### config.mk
export PLATFORM = asap7
export DESIGN_NAME = fric_slave
export DESIGN_NICKNAME = d
export VERILOG_FILES = /design/src/rtl/fric_slave.sv
export SDC_FILE = /design/constraint.sdc
export NUM_CORES = 1
export LEC_CHECK = 0
export ABC_AREA = 1
export ABC_CLOCK_PERIOD_IN_PS = 203
export BUFFER_PORTS_ARGS = -buffer_cell BUFx2_ASAP7_75t_R
export CORE_ASPECT_RATIO = 0.6
export CORE_MARGIN = 1.5
export CORE_UTILIZATION = 45
export CORNER = BC
export CTS_CLUSTER_DIAMETER = 5
export CTS_CLUSTER_SIZE = 40
export DETAILED_ROUTE_END_ITERATION = 8
export PLACE_DENSITY = 0.7
export SYNTH_ARGS = -nofsm -noshare
export SYNTH_HDL_FRONTEND = slang
export SYNTH_SLANG_ARGS = --single-unit
### constraint.sdc
# times in ps, capacitances in fF
create_clock -name clk -period 203 [get_ports clk]
set_input_delay 10.15 -clock clk [delete_from_list [all_inputs] [get_ports clk]]
set_output_delay 10.15 -clock clk [all_outputs]
set_load 5 [all_outputs]
### src/rtl/fric_slave.sv
// fric_slave: byte-serial FRIC responder. Parses write/read requests for
// PORT_ID, strobes a local 16-bit register bus and returns an ack or read
// response. Headers that arrive while a transaction is in flight are dropped.
module fric_slave #(
  parameter logic [3:0] PORT_ID = 4'h0
) (
  input  logic        clk,
  input  logic        rst,
  input  logic [7:0]  fric_in,
  output logic [7:0]  fric_out,
  output logic        wr_stb,
  output logic        rd_stb,
  output logic [7:0]  addr,
  output logic [15:0] wdat,
  input  logic [15:0] rdat,
  output logic        err
);

  localparam logic [3:0] TYPE_WR   = 4'd1;
  localparam logic [3:0] TYPE_RD   = 4'd2;
  localparam logic [3:0] TYPE_WACK = 4'd3;
  localparam logic [3:0] TYPE_RRSP = 4'd4;

  typedef enum logic [2:0] {
    RX_IDLE,
    RX_ADDR,
    RX_DLO,
    RX_DHI,
    RX_SKIP
  } rx_state_t;

  // TX state names the byte currently shown on fric_out.
  typedef enum logic [2:0] {
    TX_IDLE,
    TX_WAIT,
    TX_HDR,
    TX_ADDR,
    TX_DLO,
    TX_DHI
  } tx_state_t;

  rx_state_t   r_rx_state, w_rx_next;
  logic [1:0]  r_skip_cnt, w_skip_next;
  logic        r_rx_wr, w_rx_wr_next;
  logic [7:0]  r_rx_addr;
  logic [7:0]  r_rx_dlo;

  tx_state_t   r_tx_state, w_tx_next;
  logic        r_tx_wait, w_tx_wait_next;
  logic        r_tx_rd;
  logic [15:0] r_rdat;
  logic [7:0]  r_fric_out, w_out_next;

  logic        r_wr_stb, r_rd_stb, r_err;
  logic [7:0]  r_addr;
  logic [15:0] r_wdat;

  logic        w_wr_fire, w_rd_fire, w_err_set;
  logic [3:0]  w_hdr_type, w_hdr_port;
  logic        w_is_req, w_own, w_busy;

  assign w_hdr_type = fric_in[7:4];
  assign w_hdr_port = fric_in[3:0];
  assign w_is_req   = (w_hdr_type == TYPE_WR) || (w_hdr_type == TYPE_RD);
  assign w_own      = (w_hdr_port == PORT_ID);
  assign w_busy     = (r_tx_state != TX_IDLE);

  assign fric_out = r_fric_out;
  assign wr_stb   = r_wr_stb;
  assign rd_stb   = r_rd_stb;
  assign addr     = r_addr;
  assign wdat     = r_wdat;
  assign err      = r_err;

  // RX next-state: header classification, body tracking and completion strobes
  always_comb begin
    w_rx_next    = r_rx_state;
    w_skip_next  = r_skip_cnt;
    w_rx_wr_next = r_rx_wr;
    w_err_set    = 1'b0;
    w_wr_fire    = 1'b0;
    w_rd_fire    = 1'b0;
    case (r_rx_state)
      RX_IDLE: begin
        if (fric_in != '0) begin
          if (w_is_req) begin
            if (w_own && !w_busy) begin
              w_rx_next    = RX_ADDR;
              w_rx_wr_next = (w_hdr_type == TYPE_WR);
            end else begin
              // Drop the body by length; only our own port reports the drop.
              w_rx_next   = RX_SKIP;
              w_skip_next = (w_hdr_type == TYPE_WR) ? 2'd3 : 2'd1;
              w_err_set   = w_own;
            end
          end else begin
            w_err_set = 1'b1;
          end
        end
      end
      RX_ADDR: begin
        if (r_rx_wr) begin
          w_rx_next = RX_DLO;
        end else begin
          w_rd_fire = 1'b1;
          w_rx_next = RX_IDLE;
        end
      end
      RX_DLO: w_rx_next = RX_DHI;
      RX_DHI: begin
        w_wr_fire = 1'b1;
        w_rx_next = RX_IDLE;
      end
      RX_SKIP: begin
        w_skip_next = r_skip_cnt - 2'd1;
        if (r_skip_cnt == 2'd1) w_rx_next = RX_IDLE;
      end
      default: w_rx_next = RX_IDLE;
    endcase
  end

  // RX state register
  always_ff @(posedge clk) begin
    if (rst) begin
      r_rx_state <= RX_IDLE;
      r_skip_cnt <= '0;
      r_rx_wr    <= 1'b0;
    end else begin
      r_rx_state <= w_rx_next;
      r_skip_cnt <= w_skip_next;
      r_rx_wr    <= w_rx_wr_next;
    end
  end

  // Register-bus side: request field capture, strobes, held addr/wdat, err
  always_ff @(posedge clk) begin
    if (rst) begin
      r_rx_addr <= '0;
      r_rx_dlo  <= '0;
      r_wr_stb  <= 1'b0;
      r_rd_stb  <= 1'b0;
      r_err     <= 1'b0;
      r_addr    <= '0;
      r_wdat    <= '0;
    end else begin
      r_wr_stb <= w_wr_fire;
      r_rd_stb <= w_rd_fire;
      r_err    <= w_err_set;
      if (r_rx_state == RX_ADDR) r_rx_addr <= fric_in;
      if (r_rx_state == RX_DLO)  r_rx_dlo  <= fric_in;
      if (w_wr_fire) begin
        r_addr <= r_rx_addr;
        r_wdat <= {fric_in, r_rx_dlo};
      end else if (w_rd_fire) begin
        r_addr <= fric_in;
      end
    end
  end

  // TX next-state: two wait cycles, then header/addr and, for reads, data bytes
  always_comb begin
    w_tx_next      = r_tx_state;
    w_tx_wait_next = r_tx_wait;
    w_out_next     = '0;
    case (r_tx_state)
      TX_IDLE: begin
        if (w_wr_fire || w_rd_fire) begin
          w_tx_next      = TX_WAIT;
          w_tx_wait_next = 1'b0;
        end
      end
      TX_WAIT: begin
        if (r_tx_wait) begin
          w_tx_next  = TX_HDR;
          w_out_next = {(r_tx_rd ? TYPE_RRSP : TYPE_WACK), PORT_ID};
        end else begin
          w_tx_wait_next = 1'b1;
        end
      end
      TX_HDR: begin
        w_tx_next  = TX_ADDR;
        w_out_next = r_addr;
      end
      TX_ADDR: begin
        if (r_tx_rd) begin
          w_tx_next  = TX_DLO;
          w_out_next = r_rdat[7:0];
        end else begin
          w_tx_next = TX_IDLE;
        end
      end
      TX_DLO: begin
        w_tx_next  = TX_DHI;
        w_out_next = r_rdat[15:8];
      end
      TX_DHI:  w_tx_next = TX_IDLE;
      default: w_tx_next = TX_IDLE;
    endcase
  end

  // TX state register, response kind, read-data capture and output byte
  always_ff @(posedge clk) begin
    if (rst) begin
      r_tx_state <= TX_IDLE;
      r_tx_wait  <= 1'b0;
      r_tx_rd    <= 1'b0;
      r_rdat     <= '0;
      r_fric_out <= '0;
    end else begin
      r_tx_state <= w_tx_next;
      r_tx_wait  <= w_tx_wait_next;
      r_fric_out <= w_out_next;
      if (r_tx_state == TX_IDLE && (w_wr_fire || w_rd_fire)) r_tx_rd <= w_rd_fire;
      if (r_tx_state == TX_WAIT && r_tx_wait) r_rdat <= rdat;
    end
  end

endmodule

Yosys cells after proc, flatten, opt, wreduce, memory -nomap -nowiden:

Index checks and enable logic that the tools add are counted.

* register bits after elaboration: 78
* bits of input ports: 26

* add/sub/neg operators: 1
* equal/unequal tests: 17
* mux-type cells: 28
* bitwise gates (word level): 2
* reduce and logical (&&, ||, !) cells: 20

Operators with widths (number)
* 8-bit case mux with 4 select lines: 1
* 3-bit 2-to-1 mux: 8
* 8-bit 2-to-1 mux: 3
* 3-bit case mux with 5 select lines: 1
* 3-bit by 2-bit equality test with 1-bit output, second input constant: 4
* 2-bit inequality test, second input constant: 6
* 3-bit case mux with 4 select lines: 1
* 2-bit 2-to-1 mux: 5
* 4-bit AND reduction: 2
* 8-bit nonzero test: 1
* 7-bit 2-to-1 mux: 1
* 3-bit by 1-bit equality test with 1-bit output, second input constant: 2
* 3-bit equality test, second input constant: 2
* 3-bit zero test: 2
* 1-bit 2-to-1 mux: 6
* 2-bit nonzero test: 3
* 4-bit by 1-bit equality test with 1-bit output, second input constant: 1
* 4-bit by 2-bit equality test with 1-bit output, second input constant: 1
* 4-bit zero test: 1
* 2-bit case mux with 2 select lines: 1
* 2-bit AND reduction: 2
* 1-bit logical AND: 3
* 3-bit AND reduction: 1
* 3-bit nonzero test: 1
* other kinds (7): 9

Depth between registers and ports, before layout:

Gate-level depths: netlist (run 1).

* depth in word-level cells: 7
* depth in mapped cells: 8

Worst setup path after synthesis (run 1):

Ideal clock, no wire load.

* path kind: flip-flop to flip-flop
* start point: register r_tx_state[2]
* end point: register r_rdat[10]
* setup time: 15.0 ps
* data arrival time: 149.4 ps
* data required time: 188.0 ps
* setup slack: 38.5 ps
* cell stages (with the launch flop): 8
* clock period less this slack: 164.5 ps
* cells stage by stage: DFFHQNx1 > INVx4 > NOR2x2 > NAND2x2 > NOR2x2 > INVx5 > BUFx4f > OA21x2

* word-level cells in the longest chain between the ends: 2

Ends and longest elaborated chain
* start: declaration: line 48 `tx_state_t r_tx_state, w_tx_next;`
* start signal: assignment: line 210 `r_tx_state <= w_tx_next;`
* 3-bit by 1-bit equality test with 1-bit output: line 214 `if (r_tx_state == TX_WAIT && r_tx_wait) r_rdat <= rdat;`
* 1-bit logical AND: line 214
* end signal: assignment: line 214
* end: declaration: line 51 `logic [15:0] r_rdat;`

Every way passes these cells.
A chain may end at the register's enable or synchronous reset.

Worst setup path in the final report (run 1):

* start point: register r_tx_state[2]
* end point: register r_rdat[9]

Same word-level chain as after synthesis.

==> out/results.tsv, run 1 <==
metric	value	unit
post_cts.resized_instances	0	
clkSinkCount	78	
ant_nets	0	
timing.setup.tns	0	ps
mappedNetlistNets	426	
criticalPathCategory	flip-flop to flip-flop	
power.switching	0.000252	W
die_width	17.0	um
via_count_of_the_first_global_routing_pass	3567	
cts_buffers	9	
swShare	0.228	
grt_overflow_total	0	
post_cts.repair.setup_buffers	0	
path_max_fanout	32	
finish.net_count	545	
skew	3.14	ps
hold_wc_startpoint	fric_in[7]	
worst_skew_pair.late_latency	48	ps
syn-mean-instance-area	0.133	um2
endpoint_kind	flip-flop	
hold_path_class	input pin to flip-flop	
dieHeight	11.4	um
areaGrowthSynthToFinish	20.1	%
synth.ff_latch_count	78	
drt_via_density	6.52	
regToRegEndpoint	r_rdat[9]	
synth_area	53.3	um2
finalSetupViolations	0	
rows	30	
routabilityCongestion	0.531	
cts_stage_hold_buffer_count	66	
timing.critical_path.arrival	235	ps
postSynthCellCount	400	
relSlewSlack	0.733	
tightestPinTransition	85.5	ps
top_level_ports	61	
grt_pass1_wl	1.66	mm
drc	0	
finalCriticalPeriod	194	ps
track_usage	0.0650	
initialDrtViolationCount	41	
p_leak	40.7	nW
holdWs	2.48	ps
holdPathEnd	wdat[15]	
internal-power	0.000850	W
worst_ir_drop_vdd	5.64	mV
yosysWarnings	1	
fraction_of_layout_instances_using_a_drive_strength_above_1	0.470	
cp_data_required_time	243	ps
insertedDiodeCount	0	
power.share.clock	0.385	
r2r_start	r_tx_state[2]	
clk_pin_slew_worst_paths	18	ps
first_pass_iters	3	
cts_tree	built	
die_area	195	um2
dp_hpwl	701	um
comb_power_share	0.084	
grt_max_degree	33	
routed_wire_length_per_instance	1.73	um
ff2ff_path_depth	8	
cellPowerDensity	17200	mW/mm2
fp.coreArea	113	um2
clockBufferDepth	2	
timing.hold.worst_path_depth	3	
min_period_over_period	0.958	
via_count_of_the_routed_design	3803	
htree_num_levels	3	
maximum_capacitance_violations	0	
clockRootBuffer	BUFx4	
status	complete, no violations	
fmax	5.14	GHz
timing.final.max_slew_violations	0	
share_seq_of_total_power	0.531	
critPathLaunchType	flip-flop	
netlist-cell-type-count	35	
start_util	0.470	
post_synthesis_sequential_area_ratio	0.427	
buffer_ports.inserted	60	
hold_violations	0	
routed_wirelength	1.01	mm
r2r_setup_slack	9	ps
grt_setup_unrepaired	no	
[power by group through the flow]
stage	Combinational, W	Sequential, W	Clock (W)
detailed placement	0.0000694	0.000607	0
CTS	0.0000924	0.000585	0.000427
global placement	0.0000692	0.000607	0
finish	0.0000926	0.000585	0.000424
floorplan	0.0000517	0.000607	0
global route	0.0000969	0.000585	0.000443
[stage by stage]
stage                      util  instance area (um2)  power, W  instances  setup slack (ps)
after detailed placement  0.505                 57.3  0.000677        502              19.7
after floorplan               -                 53.3  0.000658        400              38.5
final                     0.564                 63.9   0.00110        583              8.57
after global routing      0.564                 63.9   0.00112        583              1.08
after global placement    0.505                 57.3  0.000676        502              25.4
after CTS                 0.564                 63.9   0.00110        583              12.3
[worst max-delay path by stage]
stage	start	end	cells past startpoint	slack [ps]
final	r_tx_state[2]	r_rdat[9]	8	9
after global routing	r_tx_state[2]	r_rdat[9]	8	1
after CTS	r_tx_state[2]	r_rdat[9]	8	12
after detailed placement	r_tx_state[2]	r_rdat[9]	7	20
after global placement	r_tx_state[2]	r_rdat[8]	7	25
after floorplan	r_tx_state[2]	r_rdat[10]	7	39
[state kept, by name (all words and copies together) (netlist names), 3 cells and up]
signal,cells
r_rx_state,3
r_rdat,16
fric_out,8
wdat,16
r_tx_state,3
addr,8
r_rx_dlo,8
r_rx_addr,8
[metal layers]
layer	vias up	wire length, um	GRT usage
M7	-	0	0
M6	0	0	0
M5	0	43	0.0219
M4	51	78	0.0258
M3	190	446	0.116
M2	2007	437	0.156
M1	1555	-	-
[cell usage after synthesis, drive strengths merged]
master / instances / area, um2
OA21: 43 / 4.39
OR3: 1 / 0.0875
AND3: 4 / 0.350
AOI211: 2 / 0.350
OR2: 1 / 0.0875
XOR2: 1 / 0.160
INV: 68 / 3.19
OR5: 7 / 0.816
NOR2: 17 / 1.66
AND2: 5 / 0.437
OAI22: 1 / 0.146
AOI221: 1 / 0.204
XNOR2: 2 / 0.321
BUF: 25 / 2.80
OA211: 23 / 2.68
DFFHQN: 78 / 22.7
NAND2: 47 / 4.40
OA22: 5 / 0.729
AOI21: 39 / 4.55
AO21: 13 / 1.14
NAND3: 2 / 0.321
OAI21: 10 / 1.17
AND4: 1 / 0.117
OR4: 4 / 0.408
[layout by cell type (no fill, tap or decap), types with 2 or more instances in the layout]
cell type / Yosys / final
INVx1: 59 / 59
AOI21x1: 39 / 39
XNOR2x2: 2 / 2
INVx2: 6 / 6
OA22x2: 5 / 5
BUFx4: 0 / 9
DFFHQNx1: 78 / 78
NAND3x1: 2 / 2
NOR2x1: 14 / 14
AOI211x1: 2 / 2
NOR2x2: 3 / 3
OR5x1: 7 / 7
OA21x2: 43 / 43
OAI21x1: 10 / 10
AND3x1: 4 / 4
BUFx3: 4 / 6
BUFx2: 10 / 128
AND2x2: 5 / 5
AO21x1: 13 / 13
NAND2x1: 42 / 42
INVx3: 1 / 3
NAND2x2: 5 / 5
OA211x2: 23 / 23
OR4x1: 4 / 4
[cell type report]
class | count | area, um2
Clock buffer | 13 | 1.74
Clock inverter | 2 | 0.146
Fill cell | 578 | 49.3
Inverter | 68 | 3.19
Multi-Input combinational cell | 229 | 24.5
Sequential cell | 78 | 22.7
Tap cell | 60 | 1.75
Timing Repair Buffer | 133 | 9.86
[worst max-delay path: stages (launching register included)]
cell,delay (ps)
DFFHQNx1,56
INVx4,17
NOR2x2,11
NAND2x2,11
NOR2x2,16
INVx5,22
AOI21x1,15
OA21x2,18
BUFx2,13
[cells by family (layout without fill, tap and decap cells)]
logic type / Yosys count / in the layout / synth area share
simple gates: 89 / 89 / 0.163
buf+inv: 93 / 216 / 0.113
xor+xnor: 3 / 3 / 0.00903
flops: 78 / 78 / 0.427
compound gates: 137 / 137 / 0.288
Power figures use the tool's default switching activity.
==> run 2, diff against run 1 <==
- BUFFER_PORTS_ARGS: -buffer_cell BUFx2_ASAP7_75t_R -> not set
- DONT_BUFFER_PORTS: not set -> 1
- PLACE_DENSITY: 0.7 -> 0.65
- REMOVE_ABC_BUFFERS: not set -> 1
==> run 2 against run 1 <==
Against the previous run: largest power group unchanged; sequential cell count is the same; count of clock-buffer cells in the layout fell by 2; setup slack worse by 0.51 ps; global-route usage hardly changed; power is essentially flat; highest routed layer unchanged; design area decreased by 3.1%; critical path depth shrank 1; die area stayed put.
==> out/results.tsv, run 2 (synthesis results as in run 1) <==
metric	value	unit	change
holdPathEnd	wdat[15]		
final_cell_area	62.0	um2	-3.1%
finalCriticalPeriod	195	ps	+0.508 ps
critical-path-top-delay-family	flip-flops		
critical-path-max-stage-delay	55	ps	about the same
power.switching	0.000278	W	+11%
timing.setup.tns	0	ps	unchanged
ant_nets	0		unchanged
path_max_fanout	32		unchanged
drt_via_density	6.65		+1.9%
critical_path_buf_inv_count	3		unchanged
regToRegEndpoint	r_rdat[0]		
timing.hold.worst_path_depth	3		unchanged
areaGrowthSynthToFinish	16.4	%	
ff2ff_path_depth	7		-1
cellPowerDensity	17800	mW/mm2	+3.1%
status	complete, no violations		
fraction_of_layout_instances_using_a_drive_strength_above_1	0.444		-0.0268
grt_max_degree	33		unchanged
insertedDiodeCount	0		unchanged
worst_ir_drop_vdd	5.93	mV	+5.0%
routed_wirelength	1.04	mm	+3.2%
comb_power_share	0.083		about the same
worst_skew_pair.late_latency	48	ps	about the same
clockBufferDepth	2		unchanged
routed_wire_length_per_instance	1.87	um	+8.2%
via_count_of_the_routed_design	3695		-2.8%
grt_overflow_total	0		unchanged
first_pass_iters	3		unchanged
maximum_capacitance_violations	0		unchanged
dieHeight	11.4	um	unchanged
via_count_of_the_first_global_routing_pass	3482		-2.4%
grt_setup_unrepaired	no		
share_seq_of_total_power	0.530		about the same
timing.critical_path.cells	INVx4 -> NOR2x2 -> NAND2x2 -> NOR2x2 -> INVx6 -> OA21x2 -> BUFx2		
layout.cells.most_common	BUFx2		
p_leak	39.0	nW	-4.2%
clk_pin_slew_worst_paths	20	ps	+2 ps
min_period_over_period	0.960		+0.00250
critical-path-top-cell-by-count	NOR2x2		
drc	0		unchanged
timing.final.max_slew_violations	0		unchanged
grt_pass1_wl	1.66	mm	+0.18%
skew	3.48	ps	+0.335 ps
layout.core_utilization	0.547		-0.0172
dpl_cell_area	52.8	um2	-7.8%
die_area	195	um2	unchanged
cts_buffers	9		unchanged
track_usage	0.0654		+0.000459
rows	30		unchanged
fp.coreArea	113	um2	unchanged
finalSetupViolations	0		unchanged
cts_tree	built		
start_util	0.470		unchanged
internal-power	0.000823	W	-3.2%
hold_violations	0		unchanged
holdWs	2.12	ps	-0.356 ps
dp_hpwl	694	um	-0.91%
htree_num_levels	3		unchanged
routabilityCongestion	0.522		-1.7%
layout_common_cells	BUFx2, DFFHQNx1, INVx1, OA21x2, NAND2x1		
hold_path_class	input pin to flip-flop		
endpoint_kind	flip-flop		
criticalPathCategory	flip-flop to flip-flop		
r2r_start	r_tx_state[2]		
top_level_ports	61		unchanged
r2r_setup_slack	8	ps	about the same
finish.net_count	517		-5.1%
clockRootBuffer	BUFx4		
cp_data_required_time	244	ps	about the same
buffer_ports.inserted	0		-100%
relSlewSlack	0.557		-0.176
critPathLaunchType	flip-flop		
timing.critical_path.arrival	236	ps	about the same
power.share.clock	0.386		about the same
clkSinkCount	78		unchanged
initialDrtViolationCount	54		+32%
tightestPinTransition	142	ps	+56.3 ps
swShare	0.253		+0.0243
fmax	5.13	GHz	-0.26%
hold_wc_startpoint	fric_in[7]		
timing.critical_path.slowest_stage_cell	DFFHQNx2		
critPathLaunch	r_tx_state[2]		
die_width	17.0	um	unchanged
## run 2: worst reg2reg max path, stage delays in order, from the launching register on
cell      delay (ps)
DFFHQNx2          55
INVx4             17
NOR2x2            13
NAND2x2           15
NOR2x2            19
INVx6             22
OA21x2            34
BUFx2             13
## run 2: layer usage
metal / vias to the layer above / global-route usage / routed length (um)
M6: 0 / 0 / 0
M5: 0 / 0.0201 / 39
M4: 46 / 0.0256 / 89
M7: - / 0 / 0
M1: 1500 / - / -
M3: 179 / 0.115 / 451
M2: 1970 / 0.162 / 459
## run 2: worst max path at each step
stage	end	depth (start not counted)
final	r_rdat[0]	7
after global routing	r_rdat[4]	8
after CTS	r_rdat[12]	8
after detailed placement	r_rdat[4]	7
after global placement	r_rdat[8]	6
after floorplan	addr[0]	6
## run 2: cell type report
| class | instances | area, um2 |
|---|---|---|
| clock buffers | 11 | 1.43 |
| clock inverters | 5 | 0.481 |
| fillers | 604 | 51.3 |
| inverters | 68 | 3.21 |
| multi-input cells | 229 | 24.5 |
| flip-flops and latches | 78 | 22.8 |
| well taps | 60 | 1.75 |
| repair buffers | 105 | 7.84 |
## run 2: power groups by stage
| stage | combinational [W] | sequential (W) | clock (W) |
|---|---|---|---|
| 2_1_floorplan | 0.0000409 | 0.000607 | 0 |
| 3_3_place_gp | 0.0000450 | 0.000607 | 0 |
| 3_5_place_dp | 0.0000453 | 0.000607 | 0 |
| 4_1_cts | 0.0000919 | 0.000584 | 0.000430 |
| 5_1_grt | 0.0000962 | 0.000584 | 0.000445 |
| 6_report | 0.0000918 | 0.000584 | 0.000425 |
## run 2: repair_timing
| action | CTS | global route |
|---|---|---|
| endpoints found under the hold margin | 57 | 0 |
| setup endpoints to repair | 0 | 7 |
| gates resized for setup | 0 | 2 |
| hold buffers | 100 | 0 |
| setup buffers | 0 | 0 |
## run 2: stage by stage
step / instances / worst slack [ps] / power [W]
CTS: 556 / 6.11 / 0.00111
floorplan: 375 / 11.8 / 0.000648
finish: 556 / 8.06 / 0.00110
global route: 556 / 1.51 / 0.00113
detailed placement: 440 / 19.7 / 0.000653
global placement: 440 / 24.2 / 0.000652
==> run 3, diff against run 2 <==
- ABC_AREA: 1 -> 0
- CORE_UTILIZATION: 45 -> 35
- PLACE_DENSITY: 0.65 -> 0.54
==> run 3 against run 2 <==
Against the previous run: via count shrank 2.1%; largest cell class is now registers; routed wire length grew 3.7%; design area shrank 4.7%.
==> out/results.tsv, run 3 <==
metric	value	unit	change
status	complete, no violations		
synth.top_cell.area_share	0.447		+0.0197
routed_wire_length_per_instance	2.03	um	+8.7%
synth_simple_gate_area_frac	0.203		+0.0396
cts_tree	built		
endpoint_kind	flip-flop		
pre_cts_ws	16.4	ps	-3.31 ps
layout.cells.most_common	BUFx2		
finalSetupViolations	0		unchanged
synthMostInstantiatedCell	DFFHQNx1		
dieHeight	12.3	um	+8.0%
clockBufferDepth	2		unchanged
comb_power_share	0.066		-0.017
cts_buffers	9		unchanged
fmax	5.15	GHz	+0.30%
register_area	22.8	um2	unchanged
hold_path_class	input pin to flip-flop		
fp.coreArea	143	um2	+26%
place.detailed.instances	428		-2.7%
track_usage	0.0577		-0.00773
main_combinational_cell_family_by_area_after_synthesis	compound AO/OA/AOI/OAI gates		
die_area	229	um2	+18%
routed_wirelength	1.08	mm	+3.7%
synth_compound_gate_area_share	0.233		-0.0554
top_level_ports	61		unchanged
skew	2.69	ps	-0.783 ps
number_of_non_filler_instances_in_the_completed_layout	530		-4.7%
critPathLaunchType	flip-flop		
multiInputGateArea	22.3	um2	-8.9%
buffer_ports.inserted	0		unchanged
ys_top_cells_by_area	DFFHQNx1, OA211x2, NAND2x1		
clkSinkCount	78		unchanged
timing.critical_path.slowest_stage_cell	DFFHQNx1		
ff2ff_path_depth	5		-2
timing.critical_path.arrival	235	ps	about the same
synth-main-ff-cell	DFFHQNx1		
via_count_of_the_first_global_routing_pass	3263		-6.3%
timing.hold.worst_path_depth	3		unchanged
postSynthCellCount	377		-5.8%
areaGrowthSynthToFinish	16.1	%	
power.switching	0.000244	W	-12%
tightestPinTransition	70.0	ps	-71.9 ps
critical-path-top-delay-family	flip-flops		
async_flop_share	0		unchanged
timing.final.max_slew_violations	0		unchanged
syn-mean-instance-area	0.135	um2	+1.4%
hold_violations	0		unchanged
min_period_over_period	0.957		-0.00283
path_max_fanout	27		-16%
clk_pin_slew_worst_paths	18	ps	-2 ps
netlist-cell-type-count	35		unchanged
dp_hpwl	746	um	+7.4%
routedLengthm2	541	um	+18%
fraction_of_layout_instances_using_a_drive_strength_above_1	0.457		+0.0132
worst_skew_pair.late_latency	47	ps	about the same
share_seq_of_total_power	0.549		+0.019
power.share.clock	0.385		about the same
ant_nets	0		unchanged
insertedDiodeCount	0		unchanged
relSlewSlack	0.781		+0.225
swShare	0.228		-0.0245
worst_ir_drop_vdd	4.23	mV	-29%
timing.critical_path.cells	OR4x1 -> BUFx3 -> NAND2x1 -> OA211x2 -> BUFx2		
grt_overflow_total	0		unchanged
internal-power	0.000825	W	+0.23%
holdWs	2.28	ps	+0.161 ps
synth-adder-area-share	0		unchanged
initialDrtViolationCount	76		+41%
cellPowerDensity	18100	mW/mm2	+1.8%
die_width	18.6	um	+9.0%
finalCriticalPeriod	194	ps	-0.574 ps
post-layout-total-power	0.00107	W	-3.0%
grt_pass1_wl	1.67	mm	+0.48%
timing.setup.tns	0	ps	unchanged
drt_via_density	6.83		+2.7%
rows	34		+13%
finish.net_count	483		-6.6%
cp.depth	5		-2
start_util	0.357		-0.114
cp_data_required_time	244	ps	about the same
netlist_top_cells_count	DFFHQNx1, OA211x2, NAND2x1		
yosysWarnings	1		unchanged
grt_max_degree	44		+33%
routabilityCongestion	0.543		+4.0%
synth.ff_latch_count	78		unchanged
final.fill_count	715		+18%
drc	0		unchanged
synth_area	50.9	um2	-4.4%
detailroute.wirelength.m3	405	um	-10%
htree_num_levels	3		unchanged
critical-path-max-stage-delay	61	ps	+6 ps
synth_xor_area_frac	0.00315		-0.00588
via_count_of_the_routed_design	3619		-2.1%
maximum_capacitance_violations	0		unchanged
dr_wl_m4	94	um	+5.6%
grt_setup_unrepaired	no		
synth_area_leader_cell	DFFHQNx1		
layout_common_cells	BUFx2, DFFHQNx1, OA211x2, NAND2x1, INVx1		
clockRootBuffer	BUFx4		
p_leak	38.2	nW	-2.1%
critical_path_buf_inv_count	2		-1
first_pass_iters	2		-1
setup_slack	8.64	ps	+0.574 ps
post_synthesis_sequential_area_ratio	0.447		+0.0197
criticalPathCategory	flip-flop to flip-flop		
[run 3: cell types whose count changed after synthesis, moves of 7 or more]
cell	previous run	this run
AOI21x1	39	7
INVx1	59	52
OA222x2	0	7
BUFx3	4	12
OA21x2	43	7
OA211x2	23	61
NAND2x1	42	60
[run 3: cell type report]
class,instances,share of cell area
sequential,78,0.385
clock buffer,14,0.0286
inverter,56,0.0437
multi-input combinational,212,0.378
clock inverter,2,0.00247
timing repair buffer,100,0.129
tap,68,0.0335
[run 3: layer usage]
| metal | vias to the layer above | part of all wire | track usage |
|---|---|---|---|
| M3 | 174 | 0.38 | 0.0863 |
| M2 | 1965 | 0.50 | 0.157 |
| M5 | 0 | 0.033 | 0.0144 |
| M6 | 0 | 0 | 0 |
| M1 | 1443 | - | - |
| M4 | 37 | 0.087 | 0.0278 |
| M7 | - | 0 | 0 |
[run 3: path summary, 6_finish.rpt]
path / startpoint / end / slack (ps)
setup / recovery: r_tx_state[0] / r_rdat[15] / 9
hold / removal: fric_in[7] / r_rx_addr[7] / 2
setup reg to reg: r_tx_state[0] / r_rdat[15] / 9
hold reg to reg: r_rx_wr / rd_stb / 44
[run 3: what timing repair did]
action / 4_1_cts / 5_1_grt
resized for setup: 0 / 1
setup buffers: 0 / 0
endpoints found under the setup margin: 0 / 5
hold endpoints to repair: 64 / 1
hold buffers: 85 / 1
[run 3: tightest hold or removal path: cells and delay by family]
family / cells / cell delay (ps)
buf+inv: 2 / 28
compound gates: 1 / 23
[run 3: cells by family (layout without fill, tap and decap cells)]
family                    after synthesis  after routing
AOI/OAI and AO/OA                      99             99
xor gates and xnor gates                1              1
buffers and inverters                  87            172
and+or+nand+nor                       112            112
DFF                                    78             78
[run 3: metrics by stage]
stage,instance area (um2),util
finish,59.1,0.414
floorplan,47.7,-
global route,59.1,0.414
CTS,59.0,0.413
detailed placement,51.0,0.357
global placement,51.0,0.357
[run 3: power by group through the flow]
stage          combinational, W  clock (W)  sequential (W)
5_1_grt               0.0000749   0.000433        0.000586
3_5_place_dp          0.0000401          0        0.000609
4_1_cts               0.0000711   0.000416        0.000587
3_3_place_gp          0.0000400          0        0.000609
6_report              0.0000710   0.000411        0.000586
2_1_floorplan         0.0000313          0        0.000610
